$ cat config.mk
export PLATFORM = asap7
export DESIGN_NAME = uart_link_unit
export DESIGN_NICKNAME = d
export VERILOG_FILES = /design/src/rtl/uart_link_pkg.sv /design/src/rtl/uart_link_unit_rx.sv /design/src/rtl/uart_link_unit.sv
export SDC_FILE = /design/constraint.sdc
export NUM_CORES = 1
export LEC_CHECK = 0
export BUFFER_PORTS_ARGS = -buffer_cell BUFx2_ASAP7_75t_R
export CAP_MARGIN = 40
export CORE_MARGIN = 1
export CORE_UTILIZATION = 40
export CORNER = BC
export CTS_BUF_LIST = BUFx8_ASAP7_75t_R
export CTS_CLUSTER_SIZE = 20
export DETAILED_ROUTE_END_ITERATION = 7
export SYNTH_ARGS = -nofsm -noshare
export SYNTH_HDL_FRONTEND = slang
export SYNTH_HIERARCHICAL = 1
export SYNTH_MINIMUM_KEEP_SIZE = 0
export SYNTH_SLANG_ARGS = --single-unit
export TNS_END_PERCENT = 1
$ cat constraint.sdc
# times in ps, capacitances in fF
create_clock -name clock -period 450 [get_ports clock]
set_clock_uncertainty 5 [all_clocks]
set_input_delay 0 -clock clock [delete_from_list [all_inputs] [get_ports clock]]
set_output_delay 0 -clock clock [all_outputs]
set_load 3 [all_outputs]
$ cat src/rtl/uart_link_pkg.sv
// Shared definitions for the UART link unit: command codes, FSM encodings and bit-timing helper.
// Optional receive timeout in the top is enabled by defining UART_RX_TIMEOUT_EN.
package uart_link_pkg;

    localparam logic [2:0] CMD_NOP       = 3'b000;
    localparam logic [2:0] CMD_SEND_WORD = 3'b001;
    localparam logic [2:0] CMD_RECV_WORD = 3'b010;
    localparam logic [2:0] CMD_SEND_BYTE = 3'b011;
    localparam logic [2:0] CMD_RECV_BYTE = 3'b100;

    // Width of the bit-timing counters; covers CLKS_PER_BIT well beyond 50 MHz / 9600.
    localparam int CNT_W = 16;

    typedef enum logic [2:0] {
        ST_IDLE = 3'd0,
        ST_TX   = 3'd1,
        ST_RX   = 3'd2,
        ST_DONE = 3'd3,
        ST_HOLD = 3'd4
    } state_t;

    typedef enum logic [1:0] {
        RX_IDLE  = 2'd0,
        RX_START = 2'd1,
        RX_DATA  = 2'd2,
        RX_STOP  = 2'd3
    } rx_state_t;

    function automatic int clks_per_bit(input int clk_freq, input int baud);
        return clk_freq / baud;
    endfunction

    function automatic logic cmd_valid(input logic [2:0] c);
        return (c == CMD_SEND_WORD) || (c == CMD_RECV_WORD) ||
               (c == CMD_SEND_BYTE) || (c == CMD_RECV_BYTE);
    endfunction

    function automatic logic cmd_is_send(input logic [2:0] c);
        return (c == CMD_SEND_WORD) || (c == CMD_SEND_BYTE);
    endfunction

    function automatic logic cmd_is_word(input logic [2:0] c);
        return (c == CMD_SEND_WORD) || (c == CMD_RECV_WORD);
    endfunction

endpackage

$ cat src/rtl/uart_link_unit_rx.sv
// 8N1 receive deserializer: 2-FF synchronizer, start qualification at half bit, centre sampling, stop check.
// Held in its idle state whenever en is low; the synchronizer keeps running regardless.
module uart_rx_deser
    import uart_link_pkg::*;
#(
    parameter int CPB = 16
) (
    input  logic       clock,
    input  logic       reset,
    input  logic       en,
    input  logic       rx,
    output logic [7:0] rx_byte,
    output logic       byte_vld,
    output logic       frame_err,
    output logic [1:0] dbg_state
);

    localparam logic [CNT_W-1:0] HALF_LAST = CNT_W'(CPB / 2 - 1);
    localparam logic [CNT_W-1:0] FULL_LAST = CNT_W'(CPB - 1);

    rx_state_t        rs_q, rs_d;
    logic             sync1_q, sync2_q, prev_q;
    logic [CNT_W-1:0] cnt_q, cnt_d;
    logic [2:0]       bit_q, bit_d;
    logic [7:0]       shreg_q, shreg_d;

    always_ff @(posedge clock or negedge reset) begin
        if (!reset) begin
            sync1_q <= 1'b1;
            sync2_q <= 1'b1;
            prev_q  <= 1'b1;
            rs_q    <= RX_IDLE;
            cnt_q   <= '0;
            bit_q   <= '0;
            shreg_q <= '0;
        end else begin
            sync1_q <= rx;
            sync2_q <= sync1_q;
            prev_q  <= sync2_q;
            rs_q    <= rs_d;
            cnt_q   <= cnt_d;
            bit_q   <= bit_d;
            shreg_q <= shreg_d;
        end
    end

    always_comb begin
        rs_d      = rs_q;
        cnt_d     = cnt_q;
        bit_d     = bit_q;
        shreg_d   = shreg_q;
        byte_vld  = 1'b0;
        frame_err = 1'b0;
        if (!en) begin
            rs_d  = RX_IDLE;
            cnt_d = '0;
            bit_d = '0;
        end else begin
            case (rs_q)
                RX_IDLE: begin
                    if (prev_q && !sync2_q) begin
                        rs_d  = RX_START;
                        cnt_d = '0;
                    end
                end
                // A line back high at mid-start is a glitch, not a frame.
                RX_START: begin
                    if (cnt_q == HALF_LAST) begin
                        cnt_d = '0;
                        bit_d = '0;
                        rs_d  = sync2_q ? RX_IDLE : RX_DATA;
                    end else begin
                        cnt_d = cnt_q + CNT_W'(1);
                    end
                end
                RX_DATA: begin
                    if (cnt_q == FULL_LAST) begin
                        cnt_d   = '0;
                        shreg_d = {sync2_q, shreg_q[7:1]};
                        if (bit_q == 3'd7) rs_d = RX_STOP;
                        else               bit_d = bit_q + 3'd1;
                    end else begin
                        cnt_d = cnt_q + CNT_W'(1);
                    end
                end
                RX_STOP: begin
                    if (cnt_q == FULL_LAST) begin
                        cnt_d = '0;
                        rs_d  = RX_IDLE;
                        if (sync2_q) byte_vld  = 1'b1;
                        else         frame_err = 1'b1;
                    end else begin
                        cnt_d = cnt_q + CNT_W'(1);
                    end
                end
                default: rs_d = RX_IDLE;
            endcase
        end
    end

    assign rx_byte   = shreg_q;
    assign dbg_state = rs_q;

endmodule

$ cat src/rtl/uart_link_unit.sv
// UART link unit: executes core UART commands (8N1, LSB first, words as 4 bytes low byte first).
// Define UART_RX_TIMEOUT_EN to bound receive waits at TIMEOUT_CYCLES.
module uart_link_unit
    import uart_link_pkg::*;
#(
    parameter int CLK_FREQ       = 50_000_000,
    parameter int BAUD           = 115_200,
    parameter int TIMEOUT_CYCLES = 50_000_000
) (
    input  logic        clock,
    input  logic        reset,
    input  logic [2:0]  uartc,
    input  logic [31:0] write_value,
    input  logic        rx,
    output logic        tx,
    output logic        wb_flag,
    output logic [31:0] wb_data,
    output logic        busy,
    output logic        rx_err,
    output logic [4:0]  dbg_state
);

    localparam int CPB = clks_per_bit(CLK_FREQ, BAUD);
    localparam logic [CNT_W-1:0] BIT_LAST = CNT_W'(CPB - 1);
    localparam logic [CNT_W-1:0] BIT_FULL = CNT_W'(CPB);

    // Handshake: a command is accepted in IDLE on the first cycle uartc carries a valid code;
    // wb_flag is the single-cycle completion, and uartc must return to NOP before the next accept.
    state_t           state_q, state_d;
    logic [31:0]      data_q, data_d;
    logic [1:0]       last_idx_q, last_idx_d;
    logic [1:0]       byte_idx_q, byte_idx_d;
    logic [3:0]       bit_idx_q, bit_idx_d;
    logic [CNT_W-1:0] baud_cnt_q, baud_cnt_d;
    logic             tx_q, tx_d;
    logic [31:0]      wb_data_q, wb_data_d;
    logic             rx_err_q, rx_err_d;

    logic       rx_en;
    logic [7:0] rx_byte;
    logic       rx_vld;
    logic       rx_ferr;
    logic [1:0] rx_dbg;
    logic [7:0] tx_byte;
    logic       tx_bit;
    logic       timeout;

`ifdef UART_RX_TIMEOUT_EN
    logic [31:0] timer_q, timer_d;
    assign timeout = (timer_q == 32'(TIMEOUT_CYCLES - 1));
`else
    assign timeout = 1'b0;
`endif

    uart_rx_deser #(
        .CPB(CPB)
    ) u_rx (
        .clock     (clock),
        .reset     (reset),
        .en        (rx_en),
        .rx        (rx),
        .rx_byte   (rx_byte),
        .byte_vld  (rx_vld),
        .frame_err (rx_ferr),
        .dbg_state (rx_dbg)
    );

    assign rx_en = (state_q == ST_RX);

    // Frame position 0 is the start bit, 1..8 data LSB first, 9 the stop bit.
    always_comb begin
        tx_byte = data_q[{byte_idx_q, 3'b000} +: 8];
        if (bit_idx_q == 4'd0)      tx_bit = 1'b0;
        else if (bit_idx_q == 4'd9) tx_bit = 1'b1;
        else                        tx_bit = tx_byte[3'(bit_idx_q - 4'd1)];
    end

    always_comb begin
        state_d    = state_q;
        data_d     = data_q;
        last_idx_d = last_idx_q;
        byte_idx_d = byte_idx_q;
        bit_idx_d  = bit_idx_q;
        baud_cnt_d = baud_cnt_q;
        tx_d       = 1'b1;
        wb_data_d  = wb_data_q;
        rx_err_d   = rx_err_q;
`ifdef UART_RX_TIMEOUT_EN
        timer_d    = timer_q;
`endif
        case (state_q)
            ST_IDLE: begin
                if (cmd_valid(uartc)) begin
                    last_idx_d = cmd_is_word(uartc) ? 2'd3 : 2'd0;
                    byte_idx_d = '0;
                    bit_idx_d  = '0;
                    baud_cnt_d = '0;
                    rx_err_d   = 1'b0;
`ifdef UART_RX_TIMEOUT_EN
                    timer_d    = '0;
`endif
                    if (cmd_is_send(uartc)) begin
                        data_d  = write_value;
                        state_d = ST_TX;
                    end else begin
                        data_d  = '0;
                        state_d = ST_RX;
                    end
                end
            end
            // tx_q lags the frame position by one cycle, so the final stop bit is
            // held one extra count to let the line finish it before completing.
            ST_TX: begin
                tx_d = tx_bit;
                if (bit_idx_q == 4'd9 && byte_idx_q == last_idx_q) begin
                    if (baud_cnt_q == BIT_FULL) state_d = ST_DONE;
                    else                        baud_cnt_d = baud_cnt_q + CNT_W'(1);
                end else if (baud_cnt_q == BIT_LAST) begin
                    baud_cnt_d = '0;
                    if (bit_idx_q == 4'd9) begin
                        bit_idx_d  = '0;
                        byte_idx_d = byte_idx_q + 2'd1;
                    end else begin
                        bit_idx_d = bit_idx_q + 4'd1;
                    end
                end else begin
                    baud_cnt_d = baud_cnt_q + CNT_W'(1);
                end
            end
            ST_RX: begin
                if (rx_ferr) rx_err_d = 1'b1;
`ifdef UART_RX_TIMEOUT_EN
                timer_d = rx_vld ? '0 : timer_q + 32'd1;
                if (!rx_vld && timeout) begin
                    state_d   = ST_DONE;
                    wb_data_d = 32'hFFFF_FFFF;
                    rx_err_d  = 1'b1;
                end
`endif
                if (rx_vld) begin
                    data_d[{byte_idx_q, 3'b000} +: 8] = rx_byte;
                    byte_idx_d = byte_idx_q + 2'd1;
                    if (byte_idx_q == last_idx_q) begin
                        state_d   = ST_DONE;
                        wb_data_d = data_d;
                    end
                end
            end
            ST_DONE: state_d = ST_HOLD;
            ST_HOLD: begin
                if (!cmd_valid(uartc)) state_d = ST_IDLE;
            end
            default: state_d = ST_IDLE;
        endcase
    end

    always_ff @(posedge clock or negedge reset) begin
        if (!reset) begin
            state_q    <= ST_IDLE;
            data_q     <= '0;
            last_idx_q <= '0;
            byte_idx_q <= '0;
            bit_idx_q  <= '0;
            baud_cnt_q <= '0;
            tx_q       <= 1'b1;
            wb_data_q  <= '0;
            rx_err_q   <= 1'b0;
        end else begin
            state_q    <= state_d;
            data_q     <= data_d;
            last_idx_q <= last_idx_d;
            byte_idx_q <= byte_idx_d;
            bit_idx_q  <= bit_idx_d;
            baud_cnt_q <= baud_cnt_d;
            tx_q       <= tx_d;
            wb_data_q  <= wb_data_d;
            rx_err_q   <= rx_err_d;
        end
    end

`ifdef UART_RX_TIMEOUT_EN
    always_ff @(posedge clock or negedge reset) begin
        if (!reset) timer_q <= '0;
        else        timer_q <= timer_d;
    end
`endif

    assign tx        = tx_q;
    assign wb_flag   = (state_q == ST_DONE);
    assign wb_data   = wb_data_q;
    assign busy      = (state_q == ST_TX) || (state_q == ST_RX) || (state_q == ST_DONE);
    assign rx_err    = rx_err_q;
    assign dbg_state = {rx_dbg, state_q};

endmodule
Word level (Yosys, flattened, before mapping)
Cells that the tools add are included.
Cells by class
  equality and inequality tests: 36
  shift operators: 3
  bitwise gates (word level): 0
  divide/modulo/power cells: 0
  multipliers: 0
  reductions and logical operators: 27
  magnitude comparators: 1
  mux-type cells: 64
  $add $sub $neg: 7
Operators by type and width (count)
  two-way mux 16 bit: 8
  two-way mux 32 bit: 3
  one-hot mux 32 bit (2 select lines): 1
  == test 16 x 9 -> 1 bit (second input constant): 3
  one-hot mux 16 bit (3 select lines): 1
  adder 16 x 1 -> 16 bit (second input constant): 2
  bitwise mux 32 bit: 1
  one-hot mux 16 bit (2 select lines): 1
  variable shift 8 x 7 -> 32 bit (first input constant): 1
  indexed part select 32 x 6 -> 8 bit: 1
  indexed part select 8 x 7 -> 32 bit: 1
  two-way mux 3 bit: 10
  two-way mux 2 bit: 14
  inequality test 3 bit (second input constant): 8
  inequality test 2 bit (second input constant): 10
  == test 16 x 8 -> 1 bit (second input constant): 1
  two-way mux 4 bit: 4
  one-hot mux 3 bit (5 select lines): 1
  AND reduction 3 bit: 5
  two-way mux 1 bit: 14
  == test 3 x 2 -> 1 bit (second input constant): 4
  AND reduction 6 bit: 2
  == test 3 bit (second input constant): 3
  one-hot mux 2 bit (4 select lines): 1
  other kinds (28): 38
Word-level totals
  bits in latches: 0
  output and inout port bits: 41
  register bits after elaboration: 125
  input bits: 38
  word-level logic and storage cells: 154
  memory bits (read-only): 0
  memory bits (writable): 0
  memories kept: 0

Depth between registers and ports, before layout
Gate-level depths: netlist (run 1).
  word-level depth: 6
  gate-level depth with buffers: 12
  gate-level depth less buffers: 9

By module
The synthesis (run 1) kept the hierarchy.
Modules (own cells, without submodules)
  uart_link_unit: times used 1, cells an instance 570, sequential area each 34.875 sq um, area an instance 80.088 sq um
  uart_rx_deser: times used 1, cells an instance 177, sequential area each 12.131 sq um, area an instance 27.192 sq um

Worst setup path before layout (run 1)
Ideal clock, no wire load.
  path kind: reg2reg
  start point: reg state_q[2]
  end point: reg data_q[0]
  data required time: 430.1 ps
  slack: 152.1 ps
  setup time: 14.9 ps
  clock period less this slack: 297.9 ps
  arrival time: 278.0 ps
  cell stages (with the launch flop): 13
  cell sequence: DFFASRHQNx1 > BUFx3 > NAND2x1 > NOR2x1 > BUFx2 > BUFx2 > AND2x2 > AND4x1 > AND2x2 > OA211x2 > BUFx2 > BUFx2 > AO22x1
On the way
  word-level cells in the longest chain between the ends: 4
  elaborated cells on any way between the ends: 8
Ends and longest elaborated chain
  start, declared: RTL line uart_link_unit.sv:29  | state_t state_q, state_d;
  start signal, assigned: RTL line uart_link_unit.sv:169  | state_q <= state_d;
  == test 3 x 2 -> 1 bit: RTL line uart_link_unit.sv:68  | assign rx_en = (state_q == ST_RX);
  named net rx_en: RTL line uart_link_unit.sv:39  | logic rx_en;
  two-way mux 1 bit: RTL line uart_link_unit_rx.sv:54  | if (!en) begin
  named net rx_vld: RTL line uart_link_unit.sv:41  | logic rx_vld;
  inequality test 2 bit (no line)
  AND reduction 3 bit (no line)
  end signal, assigned: RTL line uart_link_unit.sv:170  | data_q <= data_d;
  end, declared: RTL line uart_link_unit.sv:30  | logic [31:0] data_q, data_d;
The timed path passes the listed nets, and every way through them passes these cells.
A chain may end at the register's enable or synchronous reset.

Worst setup path after layout (run 1)
  start point: reg state_q[0]
  end point: reg data_q[20]
On the way
  word-level cells in the longest chain between the ends: 4
  elaborated cells on any way between the ends: 8
Ends and longest elaborated chain (RTL line)
  == test 3 x 2 -> 1 bit: uart_link_unit.sv:68, uart_link_unit.sv:91
  two-way mux 1 bit: uart_link_unit_rx.sv:54
  inequality test 2 bit (no line)
  AND reduction 3 bit (no line)
Several ways; a longest one is shown, not always the timed one.

==> impl_results.md, run 1 <==
* Crit path cell chain: NAND2x1 > NOR2x1 > BUFx3 > INVx1 > AND3x1 > AO32x1 > BUFx2 > AO22x1
* GP Congestion at 0.541
* Post-CTS sizing at 0
* Post-synthesis compound-gate area fraction at 25.0%
* CTS root buffer: BUFx8
* Num ports at 79
* Async SR Flop Fraction at 100%
* Initial DRC count at 200
* Pin count of the biggest net entering global routing at 54
* Drt drc at 0
* Full die area at 338 um^2
* Routed WL per cell at 2.06 um
* Clock Latency Late Sink at 49 ps
* Reg clk slew, reported paths at 14 ps
* Ys flop type: DFFASRHQNx1
* Lkg Pwr at 0.0654 uW
* Fin Setup TNS at 0 ps
* Fin crit share at 81.4%
* Total number of vias at 8,290
* Arr. time, crit path at 394 ps
* CTS Buf Count at 17
* Worst hold endpoint: u_rx/sync1_q$_DFF_PN1_
* Worst-margin pin slew at 148 ps
* HP Start: rx
* Hold depth at 6
* Power Density at 10,400 nW/um^2
* H-tree Lvls at 4
* Placeable core area at 264 um^2
* Global Route Usage Sum at 8.70%
* Yosys cell types at 46
* Gr ovfl total at 0
* Fin. max-slew vios at 0
* Final hold violations at 0
* Die height at 18.4 um
* Die X at 18.4 um
* Mapped Area at 107 um^2
* Critical Path End Type: flip-flop
* Gate count of the mapped netlist at 747
* Mapped Avg Cell Area at 0.144 um^2
* CP Class: reg -> reg
* Vias in the first global route at 7,608
* CTS tree: built
* Nets at 1,072
* Fmax at 2.73 GHz
* Largest family of logic cells by synthesized area: compound AO/OA/AOI/OAI gates
* R2R depth at 8
* Final Critical Period at 366 ps
* Crit path max fanout at 42
* XOR/XNOR Fraction of Synth Area at 1.64%
* Layout overhead on the synthesized area at 22.0%
* Via density at 7.10
* ANT cells at 0
* HPWL after detailed placement at 1670 um
* Critical Path Start Type: flip-flop
* Pre-antenna DRT Iters at 4
* First-pass GRT wire length at 3830 um
* Input/output buffers at 78
* Crit path required time at 478 ps
* Simple-Gate Fraction of Synth Area at 20.9%
* Worst rel slew slack at 53.7%
* Final number of setup-violating endpoints at 0
* Register bit total from synthesis at 124
* CTS Sinks at 124
* Row cnt at 60
* Worst stage delay on the critical path at 79 ps
* Slowest CP cell: AND3x1
* Status: completed
* RR Startpoint: state_q[0]$_DFFE_PN0P_
* RSZ-0062 raised after global routing: false
* Final ANT Viol Nets at 0
* Worst R2R Setup Slack at 84 ps
* Initial Util at 40.6%
* Max VDD drop at 3510 uV
* Sequential area share after synthesis at 43.8%
* Share of post-route cells with drive strength above 1 at 36.0%
* Critical R2R Capture: data_q[20]$_DFFE_PN0P_
* Hold/Removal Path Class: in -> reg
* Final WS setup at 83.7 ps
* Pre-CTS setup slack at 106 ps
* Adder-Cell Fraction of Synth Area at 0%
* Clock Path Buffers at 2
* Max cap viols at 0
* Final wirelength at 2410 um
* Synth warnings at 33
registers in the layout, summed over array words and instances (netlist names):
register        flops
u_rx/sync1_q        1
tx                  1
bit_idx_q           4
u_rx/bit_q          3
u_rx/dbg_state      2
u_rx/rx_byte        8
u_rx/sync2_q        1
u_rx/prev_q         1
state_q             3
baud_cnt_q         16
wb_data            32
u_rx/cnt_q         16
data_q             32
byte_idx_q          2
rx_err              1
last_idx_q          1
through the flow:
| stage | instance area [um^2] | hold WS [ps] | total power [uW] | utilization [%] | cells |
|---|---|---|---|---|---|
| floorplan | 113 | -30.8 | 902 | - | 869 |
| global placement | 118 | -3.79 | 961 | 44.6 | 1020 |
| detailed placement | 118 | -3.84 | 964 | 44.8 | 1021 |
| CTS | 131 | 0.937 | 1360 | 49.6 | 1167 |
| global route | 131 | 0.00186 | 1410 | 49.6 | 1167 |
| finish | 131 | 2.96 | 1360 | 49.6 | 1167 |
synthesized netlist by cell type, types with 5 or more instances:
master	count	area [um^2]
XOR2x2	7	1.12
AO22x1	34	4.46
OA21x2	16	1.63
AND2x2	21	1.84
OR2x2	8	0.700
DFFASRHQNx1	124	47.0
OA211x2	53	6.18
OR5x1	5	0.583
BUFx3	5	0.437
AND2x4	5	0.729
AND3x4	5	1.02
NOR2x1	9	0.787
AND4x1	9	0.919
AND3x2	6	0.612
AO32x1	33	3.85
OR4x1	22	2.25
OR3x1	31	2.71
AOI21x1	34	3.97
INVx1	101	4.42
NAND2x1	70	6.12
OAI21x1	19	2.22
AO21x1	18	1.57
AND3x1	19	1.66
BUFx2	43	3.13
area by class of cell:
cell class	count	area (um^2)
Tap cell	120	3.50
Clock inverter	15	1.39
Sequential cell	124	47.0
Multi-Input combinational cell	462	51.0
Clock buffer	17	2.97
Timing Repair Buffer	199	14.9
Inverter	106	4.74
Fill cell	1491	133
Tie cell	124	5.42
critical path: cells and delay by family, from the launching register on:
family / cells / cell delay, ps
and+or+nand+nor: 3 / 121
DFF: 1 / 69
AOI/OAI and AO/OA: 2 / 52
buffers and inverters: 3 / 90
worst max-delay path by stage:
stage	from	slack, ps	end	depth (start not counted)
global route	state_q[0]$_DFFE_PN0P_	72	data_q[29]$_DFFE_PN0P_	8
detailed placement	state_q[0]$_DFFE_PN0P_	106	data_q[31]$_DFFE_PN0P_	7
finish	state_q[0]$_DFFE_PN0P_	84	data_q[20]$_DFFE_PN0P_	8
CTS	state_q[0]$_DFFE_PN0P_	90	data_q[31]$_DFFE_PN0P_	8
global placement	state_q[0]$_DFFE_PN0P_	111	data_q[31]$_DFFE_PN0P_	7
floorplan	state_q[2]$_DFFE_PN0P_	152	data_q[0]$_DFFE_PN0P_	12
routing by layer:
| metal | part of all wire [%] | GRT usage [%] | vias to the layer above | routed length (um) |
|---|---|---|---|---|
| M7 | 0 | 0 | - | 0 |
| M6 | 0 | 0 | 0 | 0 |
| M5 | 2.7 | 2.47 | 0 | 66 |
| M4 | 8.2 | 1.88 | 68 | 198 |
| M3 | 50 | 17.3 | 456 | 1200 |
| M2 | 39 | 21.0 | 4671 | 943 |
| M1 | - | - | 3095 | - |
logic make-up after synthesis:
kind of cell / after synthesis
and+or+nand+nor: 227
AOI/OAI and AO/OA: 224
buffers and inverters: 159
DFF: 124
xor gates and xnor gates: 11
other: 2
timing repair:
item,in CTS,in global routing
hold endpoints to repair,139,0
hold buffers,114,0
setup buffers,0,0
power by group:
group / total, uW / switching (uW) / internal (uW)
Combinational: 552 / 331 / 221
Clock: 370 / 183 / 187
Sequential: 438 / 78.0 / 360
Total: 1360 / 592 / 768
cells in the final DEF, fill, tap and decap left out, drive strengths merged:
cell,n
AND2,26
AND3,30
AND4,10
AND5,2
AO21,21
AO211,2
AO22,34
AO221,3
AO31,1
AO32,33
AOI21,34
AOI211,4
AOI221,1
BUF,216
CKINVDC,1
DFFASRHQN,124
INV,120
NAND2,72
NAND3,4
NOR2,9
NOR3,4
OA21,16
OA211,53
OA31,2
OAI21,19
OAI22,1
OR2,8
OR3,34
OR4,23
OR5,5
TIEHI,124
XNOR2,4
XOR2,7
Power figures use the tool's default switching activity.
==> run 2: changes to the inputs <==
==> constraint.sdc (replaced) <==
# times in ps, capacitances in fF
create_clock -name clock -period 370 [get_ports clock]
set_clock_uncertainty 5 [all_clocks]
set_input_delay 0 -clock clock [delete_from_list [all_inputs] [get_ports clock]]
set_output_delay 0 -clock clock [all_outputs]
set_load 3 [all_outputs]
==> impl_results.md, run 2 (synthesis results as in run 1) <==
* H-tree Lvls at 4 (unchanged)
* Fin. max-slew vios at 0 (unchanged)
* Most frequent cells in the layout: BUFx2, DFFASRHQNx1, TIEHIx1
* HPWL after detailed placement at 1680 um (+0.99%)
* Share of post-route cells with drive strength above 1 at 36.2% (+0.21 points)
* Crit path max fanout at 42 (unchanged)
* Die height at 18.4 um (unchanged)
* Layout overhead on the synthesized area at 23.2%
* Crit path cell chain: NAND2x1 > NOR2x1 > BUFx3 > INVx1 > AND3x1 > BUFx3 > AO32x1 > BUFx2 > AO22x1
* Cell family with most CP delay: buffers and inverters
* Most common cell after layout, fill and taps aside: BUFx2
* Reg clk slew, reported paths at 14 ps (about the same)
* Footprint of the multi-input gates at 51.0 um^2 (unchanged)
* Fin crit share at 87.0% (+5.6 points)
* Final ANT Viol Nets at 0 (unchanged)
* Via density at 7.05 (-0.81%)
* Highest Signal Layer: M5
* Final number of setup-violating endpoints at 0 (unchanged)
* Critical Path Start Type: flip-flop
* Final wirelength at 2380 um (-1.4%)
* CP Class: reg -> reg
* Die X at 18.4 um (unchanged)
* Placeable core area at 264 um^2 (unchanged)
* First-pass GRT wire length at 3770 um (-1.6%)
* Hold/Removal Path Class: in -> async
* Worst rel slew slack at 68.0% (+14 points)
* Slowest CP cell: DFFASRHQNx1
* Full die area at 338 um^2 (unchanged)
* Initial DRC count at 180 (-10%)
* GP Congestion at 0.548 (+1.2%)
* Total number of vias at 8,258 (-0.39%)
* Reg area at 47.0 um^2 (unchanged)
* ANT cells at 0 (unchanged)
* Final hold violations at 0 (unchanged)
* Arr. time, crit path at 350 ps (-44 ps)
* RSZ-0062 raised after global routing: false
* CP dominant cell by count: BUFx3
* Clock Path Buffers at 2 (unchanged)
* Max VDD drop at 5790 uV (+65%)
* Clock Latency Late Sink at 53 ps (+4 ps)
* Drt drc at 0 (unchanged)
* Fmax at 3.11 GHz (+14%)
* Pin count of the biggest net entering global routing at 43 (-20%)
* Gr ovfl total at 0 (unchanged)
* Num ports at 79 (unchanged)
* Wl on M2 at 931 um (-1.3%)
* # Post-CTS Setup Buffers at 0 (unchanged)
* Initial Util at 40.6% (unchanged)
* Nets at 1,077 (+0.47%)
* Row cnt at 60 (unchanged)
* Lkg Pwr at 0.0663 uW (+1.3%)
* Post-CTS sizing at 0 (unchanged)
* Crit path required time at 398 ps (-79 ps)
* Routed WL per cell at 2.03 um (-1.8%)
* Max cap viols at 0 (unchanged)
* Routed wl M3 at 1170 um (-2.1%)
* Global Route Usage Sum at 8.58% (-0.12 points)
* Hold bufs inserted after CTS at 113 (-0.88%)
* Critical Path End Type: flip-flop
* Fill count at 1,491 (unchanged)
* M4 wire length at 209 um (+5.6%)
* Pre-antenna DRT Iters at 4 (unchanged)
* CTS root buffer: BUFx8
* Total power at 1690 uW (+24%)
* Vias in the first global route at 7,478 (-1.7%)
* Worst stage delay on the critical path at 60 ps (-19 ps)
* Final Critical Period at 322 ps (-44.4 ps)
* Worst Path Buf+Inv at 4 (+1)
* Fin Setup TNS at 0 ps (unchanged)
* CTS Sinks at 124 (unchanged)
* Status: completed
* Worst-margin pin slew at 102 ps (-45.9 ps)
* CTS tree: built
* Power Density at 12,800 nW/um^2 (+23%)
* CTS Buf Count at 17 (unchanged)
* Input/output buffers at 78 (unchanged)
## run 2: changes by cell type in the layout (fill, tap and decap cells not counted), moves of 2 or more
cell	before	now
BUFx3	7	9
BUFx6f	0	2
CKINVDCx5p33	1	3
INVx2	7	3
INVx3	7	3
INVx5	2	5
## run 2: metrics by stage
step                hold slack, ps  instance area (um^2)  utilization [%]  std cells  setup slack (ps)
finish                        2.59                   132             50.0       1172              48.1
global route                  2.17                   132             50.0       1172              35.9
CTS                          0.604                   132             50.0       1170              56.8
detailed placement           -3.75                   119             44.9       1025              61.4
global placement             -3.81                   118             44.8       1024              68.5
floorplan                    -30.8                   113                -        869              72.1
## run 2: final timing paths
kind / slack [ps] / cells after the start / end / from
max in group asynchronous: 261 / 6 / u_rx/prev_q$_DFF_PN1_ / reset
setup reg to reg: 48 / 9 / data_q[31]$_DFFE_PN0P_ / state_q[2]$_DFFE_PN0P_
hold / removal: 3 / 6 / u_rx/cnt_q[15]$_DFFE_PN0P_ / reset
setup / recovery: 48 / 9 / data_q[31]$_DFFE_PN0P_ / state_q[2]$_DFFE_PN0P_
hold reg to reg: 24 / 1 / u_rx/sync2_q$_DFF_PN1_ / u_rx/sync1_q$_DFF_PN1_
min in group clock: 4 / 6 / data_q[5]$_DFFE_PN0P_ / write_value[5]
## run 2: layer usage
| metal | up-vias | global-route usage (%) |
|---|---|---|
| M7 | - | 0 |
| M3 | 436 | 17.0 |
| M2 | 4657 | 20.8 |
| M6 | 0 | 0 |
| M4 | 60 | 2.17 |
| M5 | 0 | 2.13 |
| M1 | 3105 | - |
## run 2: final cells by class
| class | instances | area share (%) |
|---|---|---|
| tap | 120 | 2.65 |
| clock buffer | 18 | 2.38 |
| tie | 124 | 4.10 |
| sequential | 124 | 35.6 |
| multi-input combinational | 462 | 38.6 |
| inverter | 106 | 3.58 |
| clock inverter | 14 | 1.47 |
| timing repair buffer | 204 | 11.6 |
## run 2: tightest hold or removal path: stages
cell and delay, ps:
BUFx2 10, BUFx2 11, BUFx2 11, BUFx3 11, BUFx2 14, BUFx3 23
## run 2: power breakdown
part	total, uW	leakage (uW)	switching, uW	internal [uW]
Combinational	679	0.0499	407	272
Clock	482	0.00376	237	245
Sequential	527	0.0126	89.8	438
==> run 3: changes to the inputs <==
==> constraint.sdc (replaced) <==
# times in ps, capacitances in fF
create_clock -name clock -period 360 [get_ports clock]
set_clock_uncertainty 5 [all_clocks]
set_input_delay 0 -clock clock [delete_from_list [all_inputs] [get_ports clock]]
set_output_delay 0 -clock clock [all_outputs]
set_load 3 [all_outputs]
==> impl_results.md, run 3 (synthesis results as in run 1) <==
* Crit path max fanout at 36 (-14%)
* GR peak layer: M2
* ANT cells at 0 (unchanged)
* Critical Path Start Type: flip-flop
* CTS root buffer: BUFx8
* Worst-margin pin slew at 110 ps (+7.50 ps)
* Gr ovfl total at 0 (unchanged)
* Hold slack at 5.51 ps (+2.92 ps)
* Lkg Pwr at 0.0658 uW (-0.73%)
* HP Start: rx
* CTS tree: built
* Final Critical Period at 318 ps (-4.16 ps)
* DP Area at 119 um^2 (about the same)
* Fin. max-slew vios at 0 (unchanged)
* Max cap viols at 0 (unchanged)
* Drt drc at 0 (unchanged)
* Final wirelength at 2380 um (+0.13%)
* Full die area at 338 um^2 (unchanged)
* Initial Util at 40.6% (unchanged)
* Crit path from: state_q[2]$_DFFE_PN0P_
* H-tree Lvls at 4 (unchanged)
* R2R depth at 9 (unchanged)
* Clock Path Buffers at 2 (unchanged)
* Setup crit end: data_q[31]$_DFFE_PN0P_
* Die X at 18.4 um (unchanged)
* Initial DRC count at 265 (+47%)
* Placeable core area at 264 um^2 (unchanged)
* Critical R2R Capture: data_q[31]$_DFFE_PN0P_
* CTS Sinks at 124 (unchanged)
* Total number of vias at 8,188 (-0.85%)
* Final number of setup-violating endpoints at 0 (unchanged)
* RR Startpoint: state_q[2]$_DFFE_PN0P_
* Status: completed
* Worst rel slew slack at 65.7% (-2.3 points)
* Hold/Removal Path Class: in -> reg
* Vias in the first global route at 7,571 (+1.2%)
* Worst R2R Setup Slack at 42 ps (-6 ps)
* CTS Buf Count at 17 (unchanged)
* Max VDD drop at 4780 uV (-17%)
* Global Route Usage Sum at 8.58% (about the same)
* Die height at 18.4 um (unchanged)
* Most common cell after layout, fill and taps aside: BUFx2
* M4 Use GR at 1.87% (-0.31 points)
* Fin crit share at 88.3% (+1.3 points)
* Fmax at 3.15 GHz (+1.3%)
* # Post-CTS Setup Buffers at 0 (unchanged)
* Pre-antenna DRT Iters at 4 (unchanged)
* RSZ-0062 raised after global routing: false
* Reg clk slew, reported paths at 12 ps (-2 ps)
* Arr. time, crit path at 344 ps (-6 ps)
* Most frequent cells in the layout: BUFx2, DFFASRHQNx1, TIEHIx1
* CP Class: reg -> reg
* First-pass GRT wire length at 3790 um (+0.58%)
* Via density at 6.99 (-0.85%)
* M3 Usage GRT at 17.2% (+0.25 points)
* Nets at 1,077 (unchanged)
* Clock Latency Late Sink at 48 ps (-5 ps)
* Power Density at 13,000 nW/um^2 (+1.5%)
* Row cnt at 60 (unchanged)
* Num ports at 79 (unchanged)
* Pin count of the biggest net entering global routing at 51 (+19%)
* Crit path required time at 387 ps (-12 ps)
* M2 usage at 20.7% (-0.19 points)
* Critical Path End Type: flip-flop
* Post-CTS sizing at 0 (unchanged)
* Hold bufs inserted after CTS at 112 (-0.88%)
* Input/output buffers at 78 (unchanged)
* Fin Setup TNS at 0 ps (unchanged)
* Share of post-route cells with drive strength above 1 at 36.1% (-0.095 points)
* HPWL after detailed placement at 1670 um (-0.92%)
* Routed WL per cell at 2.03 um (+0.13%)
* GP Congestion at 0.551 (+0.53%)
* Final hold violations at 0 (unchanged)
* Design area at 131 um^2 (-0.77%)
* Layout overhead on the synthesized area at 22.3%
* Final ANT Viol Nets at 0 (unchanged)
run 3: how the worst min path moves through the flow:
| stage | depth (start not counted) | end | slack, ps |
|---|---|---|---|
| after floorplan | 0 | tx$_DFF_PN1_ | -31 |
| after global routing | 6 | u_rx/sync1_q$_DFF_PN1_ | 4 |
| after global placement | 1 | u_rx/sync1_q$_DFF_PN1_ | -4 |
| after CTS | 5 | state_q[1]$_DFFE_PN0P_ | 0.3 |
| after detailed placement | 1 | u_rx/sync1_q$_DFF_PN1_ | -4 |
| final | 6 | u_rx/sync1_q$_DFF_PN1_ | 6 |
run 3: per-stage QoR:
| stage | worst slack [ps] | cells | util (%) | power, uW |
|---|---|---|---|---|
| after floorplan | 62.1 | 869 | - | 1130 |
| after global placement | 63.9 | 1025 | 44.8 | 1210 |
| after detailed placement | 61.6 | 1026 | 44.9 | 1210 |
| after CTS | 45.6 | 1170 | 49.6 | 1700 |
| after global routing | 28.8 | 1172 | 49.6 | 1760 |
| final | 42.3 | 1172 | 49.6 | 1700 |
run 3: final cells by class:
cell class	instances	area, um^2
Fill cell	1494	133
Inverter	106	4.74
Clock buffer	18	3.15
Tap cell	120	3.50
Multi-Input combinational cell	462	51.0
Sequential cell	124	47.0
Timing Repair Buffer	204	15.4
Tie cell	124	5.42
Clock inverter	14	0.962
run 3: power by group:
part           switching, uW  internal, uW
logic                    425           282
clock network            217           241
registers               84.6           450
total                    727           973
run 3: layer usage:
layer / routed length, um / vias to the layer above
M2: 930 / 4581
M1: - / 3105
M7: 0 / -
M3: 1190 / 437
M6: 0 / 0
M5: 66 / 0
M4: 192 / 65
run 3: worst max-delay path, stage by stage (launching register included):
cell and delay [ps]:
DFFASRHQNx1 59, NAND2x1 22, NOR2x1 24, BUFx3 37
INVx1 38, AND3x1 22, BUFx3 29, AO32x1 27
BUFx2 13, AO22x1 16
